Note: the PDK is modified. The flow below ran on IHP SG13G2 with a modified .lib file, in which the cells' delays, pin capacitances and power were randomly rescaled. The results are therefore not those of the original IHP SG13G2. The other PDK files (.lef, .gds, wire RC) are unchanged.

--- src/rtl/mem_arbiter_if.sv ---
// Bus bundle for mem_arbiter: fetch port, data port and the unified memory port.
// The slave modport is the arbiter's view; master is the requester/memory side.
interface mem_arbiter_if #(
    parameter int XLEN = 32
);
    logic            if_req_i;
    logic [XLEN-1:0] if_addr_i;
    logic            if_gnt_o;
    logic            if_rvalid_o;
    logic [XLEN-1:0] if_rdata_o;

    logic            d_req_i;
    logic            d_we_i;
    logic [XLEN-1:0] d_addr_i;
    logic [XLEN-1:0] d_wdata_i;
    logic            d_gnt_o;
    logic            d_rvalid_o;
    logic [XLEN-1:0] d_rdata_o;

    logic [XLEN-1:0] mem_addr_o;
    logic [XLEN-1:0] mem_wdata_o;
    logic            mem_we_o;
    logic [XLEN-1:0] mem_rdata_i;

    modport slave (
        input  if_req_i, if_addr_i,
        output if_gnt_o, if_rvalid_o, if_rdata_o,
        input  d_req_i, d_we_i, d_addr_i, d_wdata_i,
        output d_gnt_o, d_rvalid_o, d_rdata_o,
        output mem_addr_o, mem_wdata_o, mem_we_o,
        input  mem_rdata_i
    );

    modport master (
        output if_req_i, if_addr_i,
        input  if_gnt_o, if_rvalid_o, if_rdata_o,
        output d_req_i, d_we_i, d_addr_i, d_wdata_i,
        input  d_gnt_o, d_rvalid_o, d_rdata_o,
        input  mem_addr_o, mem_wdata_o, mem_we_o,
        output mem_rdata_i
    );
endinterface

--- src/rtl/mem_arbiter.sv ---
// Two-port (fetch/data) arbiter onto a single synchronous-read memory.
// Define MEM_ARB_ROUND_ROBIN_EN for alternating arbitration; otherwise data has fixed priority.
module mem_arbiter #(
    parameter int XLEN = 32
) (
    input  logic          clk_i,
    input  logic          rstn_i,
    mem_arbiter_if.slave  bus
);

    localparam logic [XLEN-1:0] ZERO = '0;

    typedef enum logic {
        IDLE = 1'b0,
        RESP = 1'b1
    } state_t;

    state_t state;
    state_t state_next;
    logic   last_gnt;
    logic   owner;
    logic   pick_data;
    logic   grant;

`ifdef MEM_ARB_ROUND_ROBIN_EN
    // On a tie the port that did not win last time takes the grant.
    assign pick_data = bus.d_req_i && (!bus.if_req_i || !last_gnt);
`else
    assign pick_data = bus.d_req_i;
`endif

    always_ff @(posedge clk_i or negedge rstn_i) begin
        if (!rstn_i) begin
            state    <= IDLE;
            last_gnt <= 1'b0;
            owner    <= 1'b0;
        end else begin
            state <= state_next;
            if (grant) begin
                last_gnt <= pick_data;
                owner    <= pick_data;
            end else begin
                last_gnt <= last_gnt;
                owner    <= owner;
            end
        end
    end

    // Outputs are forced quiet while reset is held, even if requests are present.
    always_comb begin
        state_next      = state;
        grant           = 1'b0;
        bus.if_gnt_o    = 1'b0;
        bus.if_rvalid_o = 1'b0;
        bus.if_rdata_o  = ZERO;
        bus.d_gnt_o     = 1'b0;
        bus.d_rvalid_o  = 1'b0;
        bus.d_rdata_o   = ZERO;
        bus.mem_addr_o  = ZERO;
        bus.mem_wdata_o = ZERO;
        bus.mem_we_o    = 1'b0;

        if (rstn_i) begin
            case (state)
                IDLE: begin
                    if (bus.if_req_i || bus.d_req_i) begin
                        grant = 1'b1;
                        if (pick_data) begin
                            bus.d_gnt_o     = 1'b1;
                            bus.mem_addr_o  = bus.d_addr_i;
                            bus.mem_wdata_o = bus.d_wdata_i;
                            bus.mem_we_o    = bus.d_we_i;
                            if (!bus.d_we_i) begin
                                state_next = RESP;
                            end
                        end else begin
                            bus.if_gnt_o   = 1'b1;
                            bus.mem_addr_o = bus.if_addr_i;
                            state_next     = RESP;
                        end
                    end
                end
                RESP: begin
                    if (owner) begin
                        bus.d_rvalid_o = 1'b1;
                        bus.d_rdata_o  = bus.mem_rdata_i;
                    end else begin
                        bus.if_rvalid_o = 1'b1;
                        bus.if_rdata_o  = bus.mem_rdata_i;
                    end
                    state_next = IDLE;
                end
                default: state_next = IDLE;
            endcase
        end
    end

endmodule

--- src/flat_wrapper.sv ---
// flat-port wrapper written by rule: the top's interface ports become plain ports
module mem_arbiter_flat 
#(
    parameter int XLEN = 32
)
  (clk_i, rstn_i, bus_if_req_i, bus_if_addr_i, bus_if_gnt_o, bus_if_rvalid_o, bus_if_rdata_o, bus_d_req_i, bus_d_we_i, bus_d_addr_i, bus_d_wdata_i, bus_d_gnt_o, bus_d_rvalid_o, bus_d_rdata_o, bus_mem_addr_o, bus_mem_wdata_o, bus_mem_we_o, bus_mem_rdata_i);
  mem_arbiter_if #(.XLEN(XLEN)) bus_i ();
  input  logic clk_i;
  input  logic rstn_i;
  input wire logic [$bits(bus_i.if_req_i)-1:0] bus_if_req_i;
  input wire logic [$bits(bus_i.if_addr_i)-1:0] bus_if_addr_i;
  output wire logic [$bits(bus_i.if_gnt_o)-1:0] bus_if_gnt_o;
  output wire logic [$bits(bus_i.if_rvalid_o)-1:0] bus_if_rvalid_o;
  output wire logic [$bits(bus_i.if_rdata_o)-1:0] bus_if_rdata_o;
  input wire logic [$bits(bus_i.d_req_i)-1:0] bus_d_req_i;
  input wire logic [$bits(bus_i.d_we_i)-1:0] bus_d_we_i;
  input wire logic [$bits(bus_i.d_addr_i)-1:0] bus_d_addr_i;
  input wire logic [$bits(bus_i.d_wdata_i)-1:0] bus_d_wdata_i;
  output wire logic [$bits(bus_i.d_gnt_o)-1:0] bus_d_gnt_o;
  output wire logic [$bits(bus_i.d_rvalid_o)-1:0] bus_d_rvalid_o;
  output wire logic [$bits(bus_i.d_rdata_o)-1:0] bus_d_rdata_o;
  output wire logic [$bits(bus_i.mem_addr_o)-1:0] bus_mem_addr_o;
  output wire logic [$bits(bus_i.mem_wdata_o)-1:0] bus_mem_wdata_o;
  output wire logic [$bits(bus_i.mem_we_o)-1:0] bus_mem_we_o;
  input wire logic [$bits(bus_i.mem_rdata_i)-1:0] bus_mem_rdata_i;
  assign bus_i.if_req_i = bus_if_req_i;
  assign bus_i.if_addr_i = bus_if_addr_i;
  assign bus_if_gnt_o = bus_i.if_gnt_o;
  assign bus_if_rvalid_o = bus_i.if_rvalid_o;
  assign bus_if_rdata_o = bus_i.if_rdata_o;
  assign bus_i.d_req_i = bus_d_req_i;
  assign bus_i.d_we_i = bus_d_we_i;
  assign bus_i.d_addr_i = bus_d_addr_i;
  assign bus_i.d_wdata_i = bus_d_wdata_i;
  assign bus_d_gnt_o = bus_i.d_gnt_o;
  assign bus_d_rvalid_o = bus_i.d_rvalid_o;
  assign bus_d_rdata_o = bus_i.d_rdata_o;
  assign bus_mem_addr_o = bus_i.mem_addr_o;
  assign bus_mem_wdata_o = bus_i.mem_wdata_o;
  assign bus_mem_we_o = bus_i.mem_we_o;
  assign bus_i.mem_rdata_i = bus_mem_rdata_i;
  mem_arbiter #(.XLEN(XLEN)) u_core (.clk_i(clk_i), .rstn_i(rstn_i), .bus(bus_i));
endmodule
--- config.mk ---
export PLATFORM = ihp-sg13g2
export DESIGN_NAME = mem_arbiter_flat
export DESIGN_NICKNAME = d
export VERILOG_FILES = /design/src/rtl/mem_arbiter_if.sv /design/src/rtl/mem_arbiter.sv /design/src/flat_wrapper.sv
export SDC_FILE = /design/constraint.sdc
export NUM_CORES = 1
export LEC_CHECK = 0
export ABC_AREA = 1
export BUFFER_PORTS_ARGS = -buffer_cell sg13g2_buf_2
export CORE_UTILIZATION = 32
export DETAILED_ROUTE_END_ITERATION = 8
export LIB_FILES = /design/modified/sg13g2_stdcell_typ_1p20V_25C.lib
export PLACE_DENSITY = 0.83
export SLEW_MARGIN = 20
export SYNTH_ARGS = -nofsm -noshare
export SYNTH_HDL_FRONTEND = slang
export SYNTH_SLANG_ARGS = --single-unit
--- constraint.sdc ---
create_clock -name clk_i -period 0.8 [get_ports clk_i]
set_input_delay 0.08 -clock clk_i [delete_from_list [all_inputs] [get_ports clk_i]]
set_output_delay 0.08 -clock clk_i [all_outputs]
set_load 0.05 [all_outputs]
--- ihp-sg13g2_excerpts/config.mk ---
# Some lines of ihp-sg13g2/config.mk
# A value set with ?= is a default, which the design's own settings replace.
export DONT_USE_CELLS += \
sg13g2_lgcp_1 \
sg13g2_sighold \
sg13g2_slgcp_1 \
sg13g2_dfrbp_2
export IO_PLACER_V ?= Metal2
export IO_PLACER_H ?= Metal3
export CORE_MARGIN ?= 17.5
export PLACE_DENSITY ?= 0.65
export MIN_ROUTING_LAYER    ?= Metal2
export MAX_ROUTING_LAYER    ?= Metal5
--- ihp-sg13g2_excerpts/tech.lef ---
# Some lines of ihp-sg13g2/lef/sg13g2_tech.lef
LAYER Metal2
  TYPE ROUTING ;
  DIRECTION VERTICAL ;
  PITCH 0.48 ;
  WIDTH 0.20 ;
END Metal2
LAYER Metal3
  TYPE ROUTING ;
  DIRECTION HORIZONTAL ;
  PITCH 0.42 ;
  WIDTH 0.20 ;
END Metal3
LAYER Metal4
  TYPE ROUTING ;
  DIRECTION VERTICAL ;
  PITCH 0.48 ;
  WIDTH 0.20 ;
END Metal4
LAYER Metal5
  TYPE ROUTING ;
  DIRECTION HORIZONTAL ;
  PITCH 0.42 ;
  WIDTH 0.20 ;
END Metal5
# Some lines of ihp-sg13g2/lef/sg13g2_stdcell.lef
SITE CoreSite
  CLASS CORE ;
  SIZE 0.48 BY 3.78 ;
END CoreSite
--- ihp-sg13g2_excerpts/setRC.tcl ---
# Some lines of ihp-sg13g2/setRC.tcl
# kohm/um and pF/um, for estimates until the routed wires are extracted.
set_layer_rc -layer Metal2 -resistance 2.53519E-03 -capacitance 1.69121E-04
set_layer_rc -layer Metal3 -resistance 1.54329E-03 -capacitance 1.82832E-04
set_layer_rc -layer Metal4 -resistance 6.31424E-04 -capacitance 1.66454E-04
set_layer_rc -layer Metal5 -resistance 6.84051E-04 -capacitance 8.57431E-05
set_wire_rc -signal -resistance 2.07259E-03 -capacitance 1.73072E-04
set_wire_rc -clock -resistance 2.48603E-03 -capacitance 1.44812E-04
--- ihp-sg13g2_excerpts/modified/cells.lib ---
/* modified .lib: these are not the original PDK's values */
/* Excerpt of the modified library that the flow read. Cells: for some kinds of gate, the type with
   the most total area after synthesis of the first run. Some cells of the worst setup path after
   layout of the first run are included. Some of that path's arcs have their delay table, with only
   the index points near the path's slews and loads. Of an arc's conditions, only those that set its
   delay on the path are kept. Further tables are examples, with their first few index points only.
   Other cells, attributes and tables are omitted. */
/* /design/modified/sg13g2_stdcell_typ_1p20V_25C.lib (modified) */
library (sg13g2_stdcell_typ_1p20V_25C) {
  delay_model : table_lookup;
  capacitive_load_unit (1,pf);
  leakage_power_unit : "1pW";
  time_unit : "1ns";
  voltage_unit : "1V";
  input_threshold_pct_fall : 50;
  input_threshold_pct_rise : 50;
  nom_voltage : 1.2;
  output_threshold_pct_fall : 50;
  output_threshold_pct_rise : 50;
  slew_lower_threshold_pct_fall : 20;
  slew_lower_threshold_pct_rise : 20;
  slew_upper_threshold_pct_fall : 80;
  slew_upper_threshold_pct_rise : 80;
  power_lut_template (POWER_7x7ds1) {
    variable_1 : input_transition_time;
    variable_2 : total_output_net_capacitance;
  }
  lu_table_template (TIMING_DELAY_7x7ds1) {
    variable_1 : input_net_transition;
    variable_2 : total_output_net_capacitance;
  }
  cell (sg13g2_a21oi_2) {
    area : 14.5152;
    cell_leakage_power : 208.341;
    pin (Y) {
      direction : "output";
      function : "!((A1*A2)+B1)";
      timing () {
        related_pin : "B1";
        timing_sense : negative_unate;
        timing_type : combinational;
        when : "(A1 * !A2)";
        cell_rise (TIMING_DELAY_7x7ds1) {
          index_1 ("0.0186, 0.0966");
          index_2 ("0.001, 0.0468");
          values ( \
            "0.0341693, 0.150618", \
            "0.0561462, 0.180569" \
          );
        }
      }
      internal_power () {
        related_pin : "B1";
        rise_power (POWER_7x7ds1) {
          index_1 ("0.0186, 0.0966, 0.174");
          index_2 ("0.001, 0.0468");
          values ( \
            "0.00629997, 0.00774931", \
            "0.0062805, 0.00712242", \
            "0.0069456, 0.00677514" \
          );
        }
      }
    }
    pin (A1) {
      direction : "input";
      capacitance : 0.00540613;
      rise_capacitance : 0.00535504;
      fall_capacitance : 0.0054572;
    }
    pin (A2) {
      direction : "input";
      capacitance : 0.00565466;
      rise_capacitance : 0.00573936;
      fall_capacitance : 0.00556996;
    }
    pin (B1) {
      direction : "input";
      capacitance : 0.0052453;
      rise_capacitance : 0.00537693;
      fall_capacitance : 0.00511366;
    }
  }
  cell (sg13g2_buf_16) {
    area : 45.36;
    cell_leakage_power : 1316.12;
    pin (X) {
      direction : "output";
      function : "A";
    }
    pin (A) {
      direction : "input";
      capacitance : 0.0141514;
      rise_capacitance : 0.0143887;
      fall_capacitance : 0.0139141;
    }
  }
  cell (sg13g2_buf_8) {
    area : 23.5872;
    pin (X) {
      direction : "output";
      function : "A";
      timing () {
        related_pin : "A";
        timing_sense : positive_unate;
        timing_type : combinational;
        cell_fall (TIMING_DELAY_7x7ds1) {
          index_1 ("0.0186, 0.0966");
          index_2 ("0.001, 0.1872, 0.312");
          values ( \
            "0.0516935, 0.105439, 0.134728", \
            "0.0821624, 0.1369, 0.166238" \
          );
        }
      }
    }
    pin (A) {
      direction : "input";
      capacitance : 0.0071096;
      rise_capacitance : 0.00722835;
      fall_capacitance : 0.00699086;
    }
  }
  cell (sg13g2_dfrbpq_1) {
    area : 48.9888;
    cell_leakage_power : 597.304;
    pin (Q) {
      direction : "output";
      function : "IQ";
    }
    pin (CLK) {
      direction : "input";
      capacitance : 0.00282507;
      rise_capacitance : 0.00302874;
      fall_capacitance : 0.00258746;
    }
    pin (D) {
      direction : "input";
      capacitance : 0.00144801;
      rise_capacitance : 0.00143772;
      fall_capacitance : 0.00145831;
    }
    pin (RESET_B) {
      direction : "input";
      capacitance : 0.00518839;
      rise_capacitance : 0.00519852;
      fall_capacitance : 0.00517995;
    }
    ff (IQ,IQN) {
      clear : "RESET_B'";
      clocked_on : "CLK";
      next_state : "D";
    }
  }
  cell (sg13g2_dfrbpq_2) {
    area : 50.8032;
    pin (Q) {
      direction : "output";
      function : "IQ";
      timing () {
        related_pin : "CLK";
        timing_sense : non_unate;
        timing_type : rising_edge;
        cell_fall (TIMING_DELAY_7x7ds1) {
          index_1 ("0.0186, 0.0966");
          index_2 ("0.001, 0.0468, 0.078");
          values ( \
            "0.16346, 0.224586, 0.258943", \
            "0.200286, 0.261341, 0.295736" \
          );
        }
      }
    }
    pin (CLK) {
      direction : "input";
      capacitance : 0.00283464;
      rise_capacitance : 0.00303865;
      fall_capacitance : 0.00259662;
    }
    pin (D) {
      direction : "input";
      capacitance : 0.00145175;
      rise_capacitance : 0.0014416;
      fall_capacitance : 0.0014619;
    }
    pin (RESET_B) {
      direction : "input";
      capacitance : 0.00523333;
      rise_capacitance : 0.0052439;
      fall_capacitance : 0.00522453;
    }
    ff (IQ,IQN) {
      clear : "RESET_B'";
      clocked_on : "CLK";
      next_state : "D";
    }
  }
  cell (sg13g2_inv_1) {
    area : 5.4432;
    cell_leakage_power : 79.384;
    pin (Y) {
      direction : "output";
      function : "!(A)";
    }
    pin (A) {
      direction : "input";
      capacitance : 0.00283878;
      rise_capacitance : 0.00289001;
      fall_capacitance : 0.00278755;
    }
  }
  cell (sg13g2_inv_4) {
    area : 10.8864;
    pin (Y) {
      direction : "output";
      function : "!(A)";
      timing () {
        related_pin : "A";
        timing_sense : negative_unate;
        timing_type : combinational;
        cell_fall (TIMING_DELAY_7x7ds1) {
          index_1 ("0.0186, 0.0966, 0.174");
          index_2 ("0.001, 0.0936");
          values ( \
            "0.0164272, 0.0728354", \
            "0.0323001, 0.118854", \
            "0.0403332, 0.153143" \
          );
        }
      }
    }
    pin (A) {
      direction : "input";
      capacitance : 0.0111089;
      rise_capacitance : 0.0113081;
      fall_capacitance : 0.0109096;
    }
  }
  cell (sg13g2_nand2_1) {
    area : 7.2576;
    cell_leakage_power : 55.247;
    pin (Y) {
      direction : "output";
      function : "!(A*B)";
      internal_power () {
        related_pin : "B";
        rise_power (POWER_7x7ds1) {
          index_1 ("0.0186, 0.0966, 0.174");
          index_2 ("0.001, 0.0234");
          values ( \
            "0.00172634, 0.00185691", \
            "0.00159133, 0.00173643", \
            "0.00169429, 0.00168186" \
          );
        }
      }
    }
    pin (A) {
      direction : "input";
      capacitance : 0.00294365;
      rise_capacitance : 0.00298619;
      fall_capacitance : 0.0029011;
    }
    pin (B) {
      direction : "input";
      capacitance : 0.00303768;
      rise_capacitance : 0.00315795;
      fall_capacitance : 0.0029174;
    }
  }
  cell (sg13g2_nand2_2) {
    area : 10.8864;
    pin (Y) {
      direction : "output";
      function : "!(A*B)";
      timing () {
        related_pin : "A";
        timing_sense : negative_unate;
        timing_type : combinational;
        cell_fall (TIMING_DELAY_7x7ds1) {
          index_1 ("0.0186, 0.0966");
          index_2 ("0.001, 0.0468");
          values ( \
            "0.0283142, 0.131057", \
            "0.0496375, 0.173283" \
          );
        }
      }
    }
    pin (A) {
      direction : "input";
      capacitance : 0.00570345;
      rise_capacitance : 0.0057979;
      fall_capacitance : 0.00560901;
    }
    pin (B) {
      direction : "input";
      capacitance : 0.00582739;
      rise_capacitance : 0.00607136;
      fall_capacitance : 0.00558343;
    }
  }
  cell (sg13g2_nor2_1) {
    area : 7.2576;
    cell_leakage_power : 80.4358;
    pin (Y) {
      direction : "output";
      function : "!(A+B)";
      timing () {
        related_pin : "A";
        timing_sense : negative_unate;
        timing_type : combinational;
        cell_rise (TIMING_DELAY_7x7ds1) {
          index_1 ("0.0186, 0.0966");
          index_2 ("0.001, 0.0234");
          values ( \
            "0.0381726, 0.157354", \
            "0.0597056, 0.185676" \
          );
        }
      }
      internal_power () {
        related_pin : "B";
        rise_power (POWER_7x7ds1) {
          index_1 ("0.0186, 0.0966");
          index_2 ("0.001, 0.0234, 0.039");
          values ( \
            "0.00212556, 0.00252312, 0.00252551", \
            "0.00204618, 0.0022821, 0.0023159" \
          );
        }
      }
    }
    pin (A) {
      direction : "input";
      capacitance : 0.00243254;
      rise_capacitance : 0.00240974;
      fall_capacitance : 0.00245534;
    }
    pin (B) {
      direction : "input";
      capacitance : 0.00233525;
      rise_capacitance : 0.00239422;
      fall_capacitance : 0.00227627;
    }
  }
}
Results with the modified .lib:
======== Use of the excerpt's cells after synthesis of the first run ========
instances and area
  library cell                  count  total area (µm²)
  nand2_1                       68     493.5
  a21oi_2                       31     450.0
  nor2_1                        59     428.2
  inv_1                         36     196.0
  buf_16                        3      136.1
  dfrbpq_1                      2      98.0
  inv_4                         3      32.7
  nand2_2                       3      32.7
  buf_8                         1      23.6
  types not in the excerpt (9)  62     723.9
  total                         268    2614.6

======== Slew, load and delay along the final worst setup path of the first run ========
Loads are pin plus wire capacitance. Wire resistance can move a delay away from a plain table lookup.
launch
  path kind ............................... register to output
  launch clock arrival .................... 0.1219 ns
arcs
  library cell  arc     transitions  input wire delay (ns)  input slew (ns)  fanout  load (pF)  cell delay (ns)
  dfrbpq_2      CLK->Q  rise->fall   0.0000                 0.0198           4       0.0331     0.2064
  inv_4         A->Y    fall->rise   0.0009                 0.0622           1       0.0103     0.0334
  nand2_2       A->Y    rise->fall   0.0002                 0.0257           2       0.0130     0.0575
  a21oi_2       B1->Y   fall->rise   0.0002                 0.0548           2       0.0182     0.0894
  inv_4         A->Y    rise->fall   0.0003                 0.0860           8       0.0686     0.0890
  buf_8         A->X    fall->fall   0.0018                 0.0751           7       0.0559     0.0895
  a21oi_2       B1->Y   fall->rise   0.0010                 0.0301           1       0.0157     0.0751
  buf_8         A->X    rise->rise   0.0004                 0.0793           1       0.0598     0.0880
at the end point
  data arrival time ....................... 0.8572 ns
  required time ........................... 0.7200 ns
  path slack .............................. -0.1372 ns

Results with the modified .lib:
==> qor.csv, run 1 <==
stage,metric,value,unit
clocking,CTS tree,built,
detailed_routing,via count,3335,
synth,count of cell types in the netlist,18,
clocking,# H-tree levels,1,
timing,Slew Limit Fails,0,
grt,initial antenna violation count,0,
grt,total grt overflow,0,
synth,synth warn,1,
final_layout,nets,700,
place,Final Wtd Congestion,0.608,
floorplan,die area,0.0157,sq mm
detailed_routing,WL Metal2,10400,um
outcome,outcome,"complete, but fails checks",
timing,Fmax,1070,MHz
detailed_routing,ANT nets after route,0,
synth,"Seq/Total Area, Yosys",0.0375,
critical_path,slowest stage cell on the critical path,dfrbpq_2,
grt,Global Route Usage Sum,0.161,
synth,Avg Inst Size Synth,9.76,sq um
critical_path,Reg2Reg Depth,7,
critical_path,Crit. End Element,output pin,
power,Leakage Power,169,nW
timing,Final setup viols,130,
clocking,worst skew pair latency,0.13,ns
detailed_routing,# DRC,0,
final_layout,share of cells above drive strength 1,0.776,
synth,Post-Syn Area,0.00261,sq mm
critical_path,Critical Path Start,u_core.state,
timing,final worst-path cycle share,1.17,
final_layout,n_diodes,0,
clocking,clk buf depth,2,
critical_path,Setup CP Type,flop to output pin,
detailed_routing,first-pass iteration count of the detailed router,5,
critical_path,R2R Path End,u_core.state,
critical_path,worst-path fanout max,8,
final_layout,Area Growth Syn to Fin,181,%
hold_path,HP Class,input pin to async pin,
final_layout,Finished Core Util,0.943,
synth,synthesized flop and latch total,2,
critical_path,crit start category,flop,
critical_path,Worst Setup EP,bus_mem_addr_o[9],
critical_path,reg2reg start,u_core.state,
timing,worst setup margin,-0.137,ns
outcome,failing checks,negative setup slack,
floorplan,core box area,0.00780,sq mm
synth,Post-Syn Nets,401,
critical_path,CP required,0.72,ns
floorplan,die height,125,um
clocking,CTS Buf Count,3,
grt,largest net degree at the start of global routing,9,
timing,final setup skew,0.00444,ns
place,dpl ws,0.00473,ns
detailed_routing,1st-iter DRT viols,455,
critical_path,Critical Path AT,0.86,ns
detailed_routing,Routed WL per cell,38.7,um
detailed_routing,total wire length,21900,um
timing,hold_ws,0.160,ns
floorplan,row cnt,23,
grt,vias in the first global route,3030,
detailed_routing,Max Used Layer,Metal5,
floorplan,initial core utilization,0.335,
synth,Synth Instances,268,
power,Pwr Density,422,mW/mm^2
critical_path,CP max stage delay,0.21,ns
grt,first-pass GRT wire length,26900,um
clocking,CTS Hold Buffers Added,0,
timing,Max-slew headroom,0.947,
timing,RSZ-0062 raised after global routing,true,
detailed_routing,Metal4 WL post-DR,2030,um
timing,max-fanout violation count,0,
job,max cap viols,0,
critical_path,CP Cell Sequence,inv_4 > nand2_2 > a21oi_2 > inv_4 > buf_8 > a21oi_2 > buf_8,
place,Final HPWL DP,12500,um
floorplan,io pins,266,
floorplan,Die W,125,um
detailed_routing,wire length on Metal3,9420,um
clocking,"CTS clk-pin slew, worst paths",0.02,ns
timing,worst-margin pin slew,0.133,ns
floorplan,tapcell count,0,
detailed_routing,via/cell ratio,5.89,
critical_path,reg2reg setup slack,0.01,ns
clocking,clock root buffer,buf_4,
place,input/output buffers,265,
power,Max VDD drop,7.24,mV
timing,final hold violation count,0,
clocking,clk sink count,2,
timing,crit path time final,0.937,ns
## flip-flops by register name, indices dropped and copies added (netlist names)
register	count
u_core.owner	1
u_core.state	1
## report_power, final
group / switching (mW) / internal (mW)
sequential: 0.0151 / 0.202
clock: 0.0557 / 0.224
combinational: 1.16 / 1.44
total: 1.23 / 1.87
## cells in the mapped netlist
| cell | number | area (sq um) |
|---|---|---|
| nand2_1 | 68 | 494 |
| nor2_1 | 59 | 428 |
| inv_1 | 36 | 196 |
| a21oi_2 | 31 | 450 |
| nor2b_2 | 29 | 368 |
| buf_4 | 9 | 131 |
| nor2_2 | 9 | 98.0 |
| a21oi_1 | 3 | 27.2 |
| buf_1 | 3 | 21.8 |
| buf_16 | 3 | 136 |
| buf_2 | 3 | 27.2 |
| inv_4 | 3 | 32.7 |
| nand2_2 | 3 | 32.7 |
| nor2b_1 | 3 | 27.2 |
| dfrbpq_1 | 2 | 98.0 |
| inv_2 | 2 | 14.5 |
| buf_8 | 1 | 23.6 |
| nor3_1 | 1 | 9.07 |
## stage by stage
step	cells	TNS [ns]	instance area, sq um	total power [mW]
finish	566	-11.83	7360	3.10
CTS	562	-2.58	7040	2.80
global placement	551	0	5180	1.84
global route	566	-15.64	7360	3.17
detailed placement	551	0	5180	1.87
floorplan	268	-4.64	2820	1.27
## kinds of logic after synthesis
logic type             after synthesis  synth area share
AND/OR/NAND/NOR                    172             0.557
buffers and inverters               60             0.223
AO/OA/AOI/OAI                       34             0.183
flip-flops                           2            0.0375
## worst max-delay path: cells and delay by family, from the launching register on
family | cells | cell delay (ns)
flip-flops | 1 | 0.21
buffers and inverters | 4 | 0.30
AO/OA/AOI/OAI | 2 | 0.17
AND/OR/NAND/NOR | 1 | 0.06
## layout make-up
class	count	area, sq um
Multi-Input combinational cell	206	2170
Fill cell	141	448
Clock buffer	4	50.8
Sequential cell	2	99.8
Inverter	41	263
Timing Repair Buffer	313	4780
## routing by layer
layer	vias to the layer above	track usage
Metal1	1380	-
Metal2	1696	0.406
Metal3	255	0.246
Metal4	4	0.0124
Metal5	-	0
## placed cells by master (no fill, tap or decap), drive strengths merged
| master | Yosys | routed |
|---|---|---|
| dfrbpq | 2 | 2 |
| nand2 | 71 | 71 |
| nor3 | 1 | 1 |
| nor2b | 32 | 32 |
| nor2 | 68 | 68 |
| a21oi | 34 | 34 |
| inv | 41 | 41 |
| buf | 19 | 317 |
## worst min-delay path by stage
| stage | end | start | cells after the start |
|---|---|---|---|
| after floorplan | u_core.owner | rstn_i | 0 |
| after global placement | u_core.owner | rstn_i | 1 |
| after detailed placement | u_core.state | rstn_i | 1 |
| after CTS | u_core.owner | rstn_i | 1 |
| after global routing | u_core.owner | rstn_i | 1 |
| final | u_core.owner | rstn_i | 1 |
## repair_timing
| action | in CTS | in global routing |
|---|---|---|
| resized for setup | 266 | 33 |
| endpoints found under the setup margin | 126 | 131 |
| pin swaps | 5 | 10 |
| setup buffers | 7 | 7 |
Power figures use the tool's default switching activity.
==> run 2, diff against run 1 <==
--- a/config.mk
+++ b/config.mk
@@ -7,10 +7,12 @@
 export LEC_CHECK = 0
 export ABC_AREA = 1
 export BUFFER_PORTS_ARGS = -buffer_cell sg13g2_buf_2
-export CORE_UTILIZATION = 32
+export CORE_UTILIZATION = 33
+export CTS_BUF_LIST = sg13g2_buf_8
 export DETAILED_ROUTE_END_ITERATION = 8
 export LIB_FILES = /design/modified/sg13g2_stdcell_typ_1p20V_25C.lib
-export PLACE_DENSITY = 0.83
+export MAX_ROUTING_LAYER = Metal4
+export PLACE_DENSITY = 0.85
 export SLEW_MARGIN = 20
 export SYNTH_ARGS = -nofsm -noshare
 export SYNTH_HDL_FRONTEND = slang
Results with the modified .lib:
==> run 2 against run 1 <==
The flow now stops in global routing (5_1_grt). Synthesized cell count did not move. Area after synthesis did not move.
==> qor.csv, run 2 <==
stage,metric,value,unit
floorplan,io pins,266,
synth,synthesized flop and latch total,2,
synth,"Seq/Total Area, Yosys",0.0375,
grt,largest net degree at the start of global routing,9,
outcome,stopping stage,global routing (5_1_grt),
synth,Synth Instances,268,
timing,kind of the worst endpoint,primary output,
floorplan,row cnt,23,
synth,post-synth top area share,0.189,
floorplan,die height,124,um
synth,Avg Inst Size Synth,9.76,sq um
clocking,clk buf depth,2,
place,Final Wtd Congestion,0.771,
place,dpl ws,0.00872,ns
place,Final HPWL DP,12300,um
synth,synth cell count leaders,"nand2_1, nor2_1, inv_1, a21oi_2, nor2b_2",
synth,Post-Syn Nets,401,
clocking,clock root buffer,buf_8,
timing,Crit. endpoint post-GRT repair,bus_mem_addr_o[28],
clocking,clk sink count,2,
synth,Yosys top cell by area,nand2_1,
synth,Main synth FF type,dfrbpq_1,
clocking,CTS Buf Count,3,
outcome,Halt Reason,"[ERROR DPL-0038] Utilization greater than 100%, impossible to legalize",
clocking,CTS Hold Buffers Added,0,
floorplan,Die W,124,um
synth,synth top area cells,"nand2_1, a21oi_2, nor2_1",
clocking,# H-tree levels,1,
synth,count of cell types in the netlist,18,
synth,Post-Syn Area,0.00261,sq mm
synth,top-count cell post-synth,nand2_1,
place,input/output buffers,265,
synth,synth warn,1,
outcome,outcome,did not finish,
floorplan,initial core utilization,0.341,
[run 2: what timing repair did]
| action | CTS |
|---|---|
| setup buffers | 12 |
| gates resized for setup | 205 |
| endpoints found under the hold margin | 0 |
| pin swaps | 2 |
| endpoints found under the setup margin | 114 |
[run 2: logic make-up after synthesis]
kind of cell | Yosys count | share of synthesized area
AO/OA/AOI/OAI | 34 | 0.183
buffers and inverters | 60 | 0.223
AND/OR/NAND/NOR | 172 | 0.557
flip-flops | 2 | 0.0375
[run 2: metrics by stage]
step / utilization / hold slack [ns] / area, sq um / cells
global placement: 0.676 / 0.269 / 5190 / 554
detailed placement: 0.676 / 0.268 / 5190 / 554
CTS: 0.871 / 0.171 / 6690 / 570
floorplan: - / 0.175 / 2820 / 268
==> run 3, diff against run 2 <==
--- a/config.mk
+++ b/config.mk
@@ -7,12 +7,10 @@
 export LEC_CHECK = 0
 export ABC_AREA = 1
 export BUFFER_PORTS_ARGS = -buffer_cell sg13g2_buf_2
-export CORE_UTILIZATION = 33
-export CTS_BUF_LIST = sg13g2_buf_8
+export CORE_UTILIZATION = 30
 export DETAILED_ROUTE_END_ITERATION = 8
 export LIB_FILES = /design/modified/sg13g2_stdcell_typ_1p20V_25C.lib
-export MAX_ROUTING_LAYER = Metal4
-export PLACE_DENSITY = 0.85
+export PLACE_DENSITY_LB_ADDON = 0.15
 export SLEW_MARGIN = 20
 export SYNTH_ARGS = -nofsm -noshare
 export SYNTH_HDL_FRONTEND = slang
Results with the modified .lib:
==> run 3 against run 2 <==
The flow now finishes, with violations (negative setup slack).
==> qor.csv, run 3 (synthesized netlist as in run 1, its figures left out) <==
stage,metric,value,unit
critical_path,CP Cell Sequence,nand2_2 > nor2_2 > inv_4 > buf_8 > nor2_2 > buf_8,
final_layout,biggest registers after layout,"u_core.owner x1, u_core.state x1",
power,Pwr Density,413,mW/mm^2
critical_path,Crit. End Element,output pin,
clocking,CTS Hold Buffers Added,0,
critical_path,Setup CP Type,flop to output pin,
outcome,failing checks,negative setup slack,
timing,final setup skew,0.000340,ns
final_layout,finished layout cell area,0.00766,sq mm
floorplan,tapcell count,0,
critical_path,slowest stage cell on the critical path,dfrbpq_2,
detailed_routing,# DRC,0,
clocking,clk buf depth,2,
timing,worst-margin pin slew,0.111,ns
timing,worst setup margin,-0.133,ns
grt,first-pass GRT wire length,24300,um
clocking,CTS tree,built,
final_layout,"leading cell types in the layout, fill and taps excluded","buf_8, buf_2, nor2_2, nand2_1, inv_1",
floorplan,io pins,266,
place,input/output buffers,265,
timing,max-fanout violation count,0,
final_layout,Post-Layout Cell Count,571,
timing,final hold violation count,0,
final_layout,nets,705,
place,Final Wtd Congestion,0.614,
place,placed inst area,0.00518,sq mm
power,Max VDD drop,4.14,mV
timing,crit path time final,0.933,ns
job,max cap viols,0,
clocking,"CTS clk-pin slew, worst paths",0.02,ns
floorplan,Die W,128,um
grt,initial antenna violation count,0,
grt,total grt overflow,0,
detailed_routing,first-pass iteration count of the detailed router,4,
power,Leakage Power,186,nW
detailed_routing,1st-iter DRT viols,283,
outcome,outcome,"complete, but fails checks",
clocking,clk sink count,2,
timing,Max-slew headroom,0.956,
critical_path,reg2reg start,u_core.state,
detailed_routing,via/cell ratio,5.42,
detailed_routing,ANT nets after route,0,
place,placed cell count,552,
detailed_routing,Routed WL per cell,34.3,um
detailed_routing,via count,3096,
critical_path,Reg2Reg Depth,6,
final_layout,share of cells above drive strength 1,0.781,
timing,final worst-path cycle share,1.17,
detailed_routing,total wire length,19600,um
critical_path,R2R Path End,u_core.owner,
grt,Global Route Usage Sum,0.139,
critical_path,worst-path fanout max,8,
floorplan,die height,128,um
final_layout,"most common cell after layout, fill and taps aside",buf_8,
timing,hold_ws,0.160,ns
critical_path,Critical Path AT,0.85,ns
grt,vias in the first global route,2934,
timing,RSZ-0062 raised after global routing,true,
clocking,CTS Buf Count,3,
timing,Slew Limit Fails,0,
floorplan,initial core utilization,0.311,
floorplan,core box area,0.00840,sq mm
clocking,worst skew pair latency,0.12,ns
clocking,# H-tree levels,1,
timing,Fmax,1070,MHz
critical_path,CP required,0.72,ns
critical_path,crit start category,flop,
final_layout,Finished Core Util,0.911,
power,overall power,3.16,mW
critical_path,reg2reg setup slack,0.01,ns
clocking,clock root buffer,buf_4,
place,Final HPWL DP,11600,um
grt,largest net degree at the start of global routing,9,
critical_path,CP max stage delay,0.21,ns
final_layout,n_diodes,0,
timing,Final setup viols,122,
floorplan,die area,0.0165,sq mm
hold_path,HP Class,input pin to async pin,
floorplan,row cnt,24,
final_layout,Area Growth Syn to Fin,193,%
-- run 3: critical path: cells and delay by family, from the launching register on --
kind / cells / cell delay (ns)
buffers and inverters: 3 / 0.26
DFF: 1 / 0.21
and+or+nand+nor: 3 / 0.25
-- run 3: report_power, final --
group	total (mW)	switching, mW	internal [mW]
logic	2.67	1.13	1.54
registers	0.214	0.0120	0.202
clock network	0.279	0.0552	0.224
-- run 3: stage by stage --
step	TNS (ns)	setup WS, ns
5_1_grt	-15.54	-0.163
3_5_place_dp	-0.00772	-0.00772
6_report	-9.89	-0.133
4_1_cts	-3.25	-0.0405
2_1_floorplan	-4.64	-0.120
3_3_place_gp	0	0.0267
-- run 3: area by class of cell --
class	instances	area, sq um
fill	220	748
inverter	41	252
multi-input combinational	206	2180
sequential	2	99.8
timing repair buffer	318	5080
clock buffer	4	50.8
-- run 3: what timing repair did --
item                                    in CTS  in global routing
pin swaps                                    3                  5
setup buffers                               15                  8
resized for setup                          275                 63
endpoints found under the setup margin     122                133
-- run 3: how the worst max path moves through the flow --
stage | from | end | slack [ns] | cells past startpoint
2_1_floorplan | u_core.state | bus_d_rdata_o[0] | -0.12 | 4
3_3_place_gp | u_core.state | bus_mem_addr_o[2] | 0.03 | 7
3_5_place_dp | u_core.state | bus_mem_addr_o[13] | -0.008 | 7
4_1_cts | u_core.state | bus_if_rdata_o[17] | -0.04 | 6
5_1_grt | u_core.state | bus_if_rdata_o[7] | -0.16 | 6
6_report | u_core.state | bus_if_rdata_o[21] | -0.13 | 6
-- run 3: layer usage --
metal	wire length, um	vias up	global-route usage
Metal3	7580	170	0.188
Metal1	-	1399	-
Metal2	10700	1523	0.383
Metal4	1320	4	0.0105
Metal5	14	-	0
==> run 4, diff against run 3 <==
--- a/config.mk
+++ b/config.mk
@@ -8,6 +8,7 @@
 export ABC_AREA = 1
 export BUFFER_PORTS_ARGS = -buffer_cell sg13g2_buf_2
 export CORE_UTILIZATION = 30
+export CTS_BUF_LIST = sg13g2_buf_4
 export DETAILED_ROUTE_END_ITERATION = 8
 export LIB_FILES = /design/modified/sg13g2_stdcell_typ_1p20V_25C.lib
 export PLACE_DENSITY_LB_ADDON = 0.15
Results with the modified .lib:
==> run 4 against run 3 <==
The flow still finishes with violations (negative setup slack). Total power down 0.39%. Highest routed layer is now Metal4. Non-clock buffer count unchanged. Routed wire length down 0.28%. Sequential share of layout area about the same. Worst hold slack worse by 0.014 ns. Sequential cell count unchanged. Critical path depth unchanged. Clock power down 5%. Setup slack better by 0.0093 ns. Register-to-register slack better by 0.02 ns. Cell area about the same. Largest power group unchanged.
==> qor.csv, run 4 (synthesized netlist as in run 1, its figures left out) <==
stage,metric,value,unit
timing,RSZ-0062 raised after global routing,true,
floorplan,Die W,128,um
detailed_routing,1st-iter DRT viols,244,
clocking,CTS tree,built,
power,Max VDD drop,4.11,mV
grt,largest net degree at the start of global routing,9,
timing,max-fanout violation count,0,
floorplan,core box area,0.00840,sq mm
final_layout,n_diodes,0,
clocking,clk buf depth,2,
detailed_routing,Routed WL per cell,34.2,um
floorplan,die area,0.0165,sq mm
timing,worst setup margin,-0.124,ns
clocking,CTS Hold Buffers Added,0,
timing,worst-margin pin slew,0.111,ns
critical_path,crit start category,flop,
grt,GRT Max-Usage Layer,Metal2,
place,Final HPWL DP,11600,um
critical_path,Critical Path AT,0.84,ns
place,Final Wtd Congestion,0.614,
timing,Slew Limit Fails,0,
timing,Final setup viols,123,
clocking,clock root buffer,buf_4,
timing,setup TNS,-10.18,ns
timing,final hold violation count,0,
timing,Fmax,1080,MHz
power,Pwr Density,411,mW/mm^2
floorplan,tapcell count,0,
critical_path,Setup CP Type,flop to output pin,
grt,Global Route Usage Sum,0.139,
floorplan,row cnt,24,
clocking,clk sink count,2,
job,max cap viols,0,
clocking,"CTS clk-pin slew, worst paths",0.03,ns
floorplan,io pins,266,
detailed_routing,ANT nets after route,0,
clocking,worst skew pair latency,0.13,ns
place,input/output buffers,265,
hold_path,HP Class,input pin to async pin,
outcome,outcome,"complete, but fails checks",
critical_path,CP required,0.72,ns
floorplan,initial core utilization,0.311,
critical_path,worst-path fanout max,8,
grt,total grt overflow,0,
final_layout,Area Growth Syn to Fin,193,%
grt,initial antenna violation count,0,
floorplan,die height,128,um
final_layout,"most common cell after layout, fill and taps aside",buf_8,
final_layout,share of cells above drive strength 1,0.781,
detailed_routing,total wire length,19500,um
detailed_routing,via/cell ratio,5.26,
detailed_routing,via count,3002,
timing,crit path time final,0.924,ns
grt,GRT Metal4 Usage,0.0125,
detailed_routing,# DRC,0,
place,placed inst area,0.00518,sq mm
grt,vias in the first global route,2939,
grt,Metal2 Usage GRT,0.380,
outcome,failing checks,negative setup slack,
power,Leakage Power,186,nW
final_layout,biggest registers after layout,"u_core.owner x1, u_core.state x1",
critical_path,Crit. End Element,output pin,
final_layout,nets,705,
clocking,CTS Buf Count,3,
grt,global routing usage on Metal3,0.188,
detailed_routing,first-pass iteration count of the detailed router,4,
timing,final worst-path cycle share,1.15,
final_layout,finished layout cell area,0.00765,sq mm
clocking,# H-tree levels,1,
grt,first-pass GRT wire length,24200,um
timing,final setup skew,0.00773,ns
final_layout,"leading cell types in the layout, fill and taps excluded","buf_8, buf_2, nor2_2, nand2_1, inv_1",
timing,Max-slew headroom,0.956,
[run 4: cell count changes in the layout (fill, tap and decap cells not counted)]
cell   change
buf_1      -1
inv_1      +1
[run 4: timing repair]
action,CTS,global route
endpoints found under the setup margin,122,133
setup buffers,15,8
pin swaps,3,5
gates resized for setup,275,63
[run 4: critical path, cell delays in order (launching register included)]
cell	delay (ns)
dfrbpq_2	0.21
nand2_2	0.08
nor2_2	0.10
inv_4	0.08
buf_8	0.08
nor2_2	0.07
buf_8	0.08
[run 4: area by class of cell]
cell class	instances	area, sq um
inverters	41	252
flip-flops and latches	2	99.8
clock buffers	3	43.5
repair buffers	318	5080
fillers	215	749
clock inverters	1	5.44
multi-input cells	206	2180
[run 4: metal layers]
metal / up-vias / routed length (um)
Metal3: 154 / 7530
Metal1: 1392 / -
Metal2: 1456 / 10500
Metal5: - / 0
Metal4: 0 / 1450
[run 4: stage by stage]
step	total power [mW]	instances	hold WS (ns)	setup WS, ns	utilization
3_5_place_dp	1.86	552	0.276	-0.00772	0.616
5_1_grt	3.24	571	0.151	-0.161	0.911
2_1_floorplan	1.27	268	0.175	-0.120	-
6_report	3.15	571	0.145	-0.124	0.911
3_3_place_gp	1.84	552	0.268	0.0267	0.616
4_1_cts	2.81	571	0.149	-0.0405	0.853
[run 4: path summary, 6_finish.rpt]
check	from	endpoint	slack, ns	cells after the start
max	u_core.state	bus_if_rdata_o[31]	-0.12	6
min	rstn_i	u_core.owner	0.15	1
max reg2reg	u_core.state	u_core.owner	0.03	6
min reg2reg	u_core.state	u_core.state	0.35	2
max in group asynchronous	rstn_i	u_core.state	0.63	1
min in group clk_i	bus_d_req_i	u_core.owner	0.18	3
[run 4: power by group]
group | internal, mW | switching (mW)
Clock | 0.207 | 0.0579
Sequential | 0.202 | 0.0139
Combinational | 1.54 | 1.13
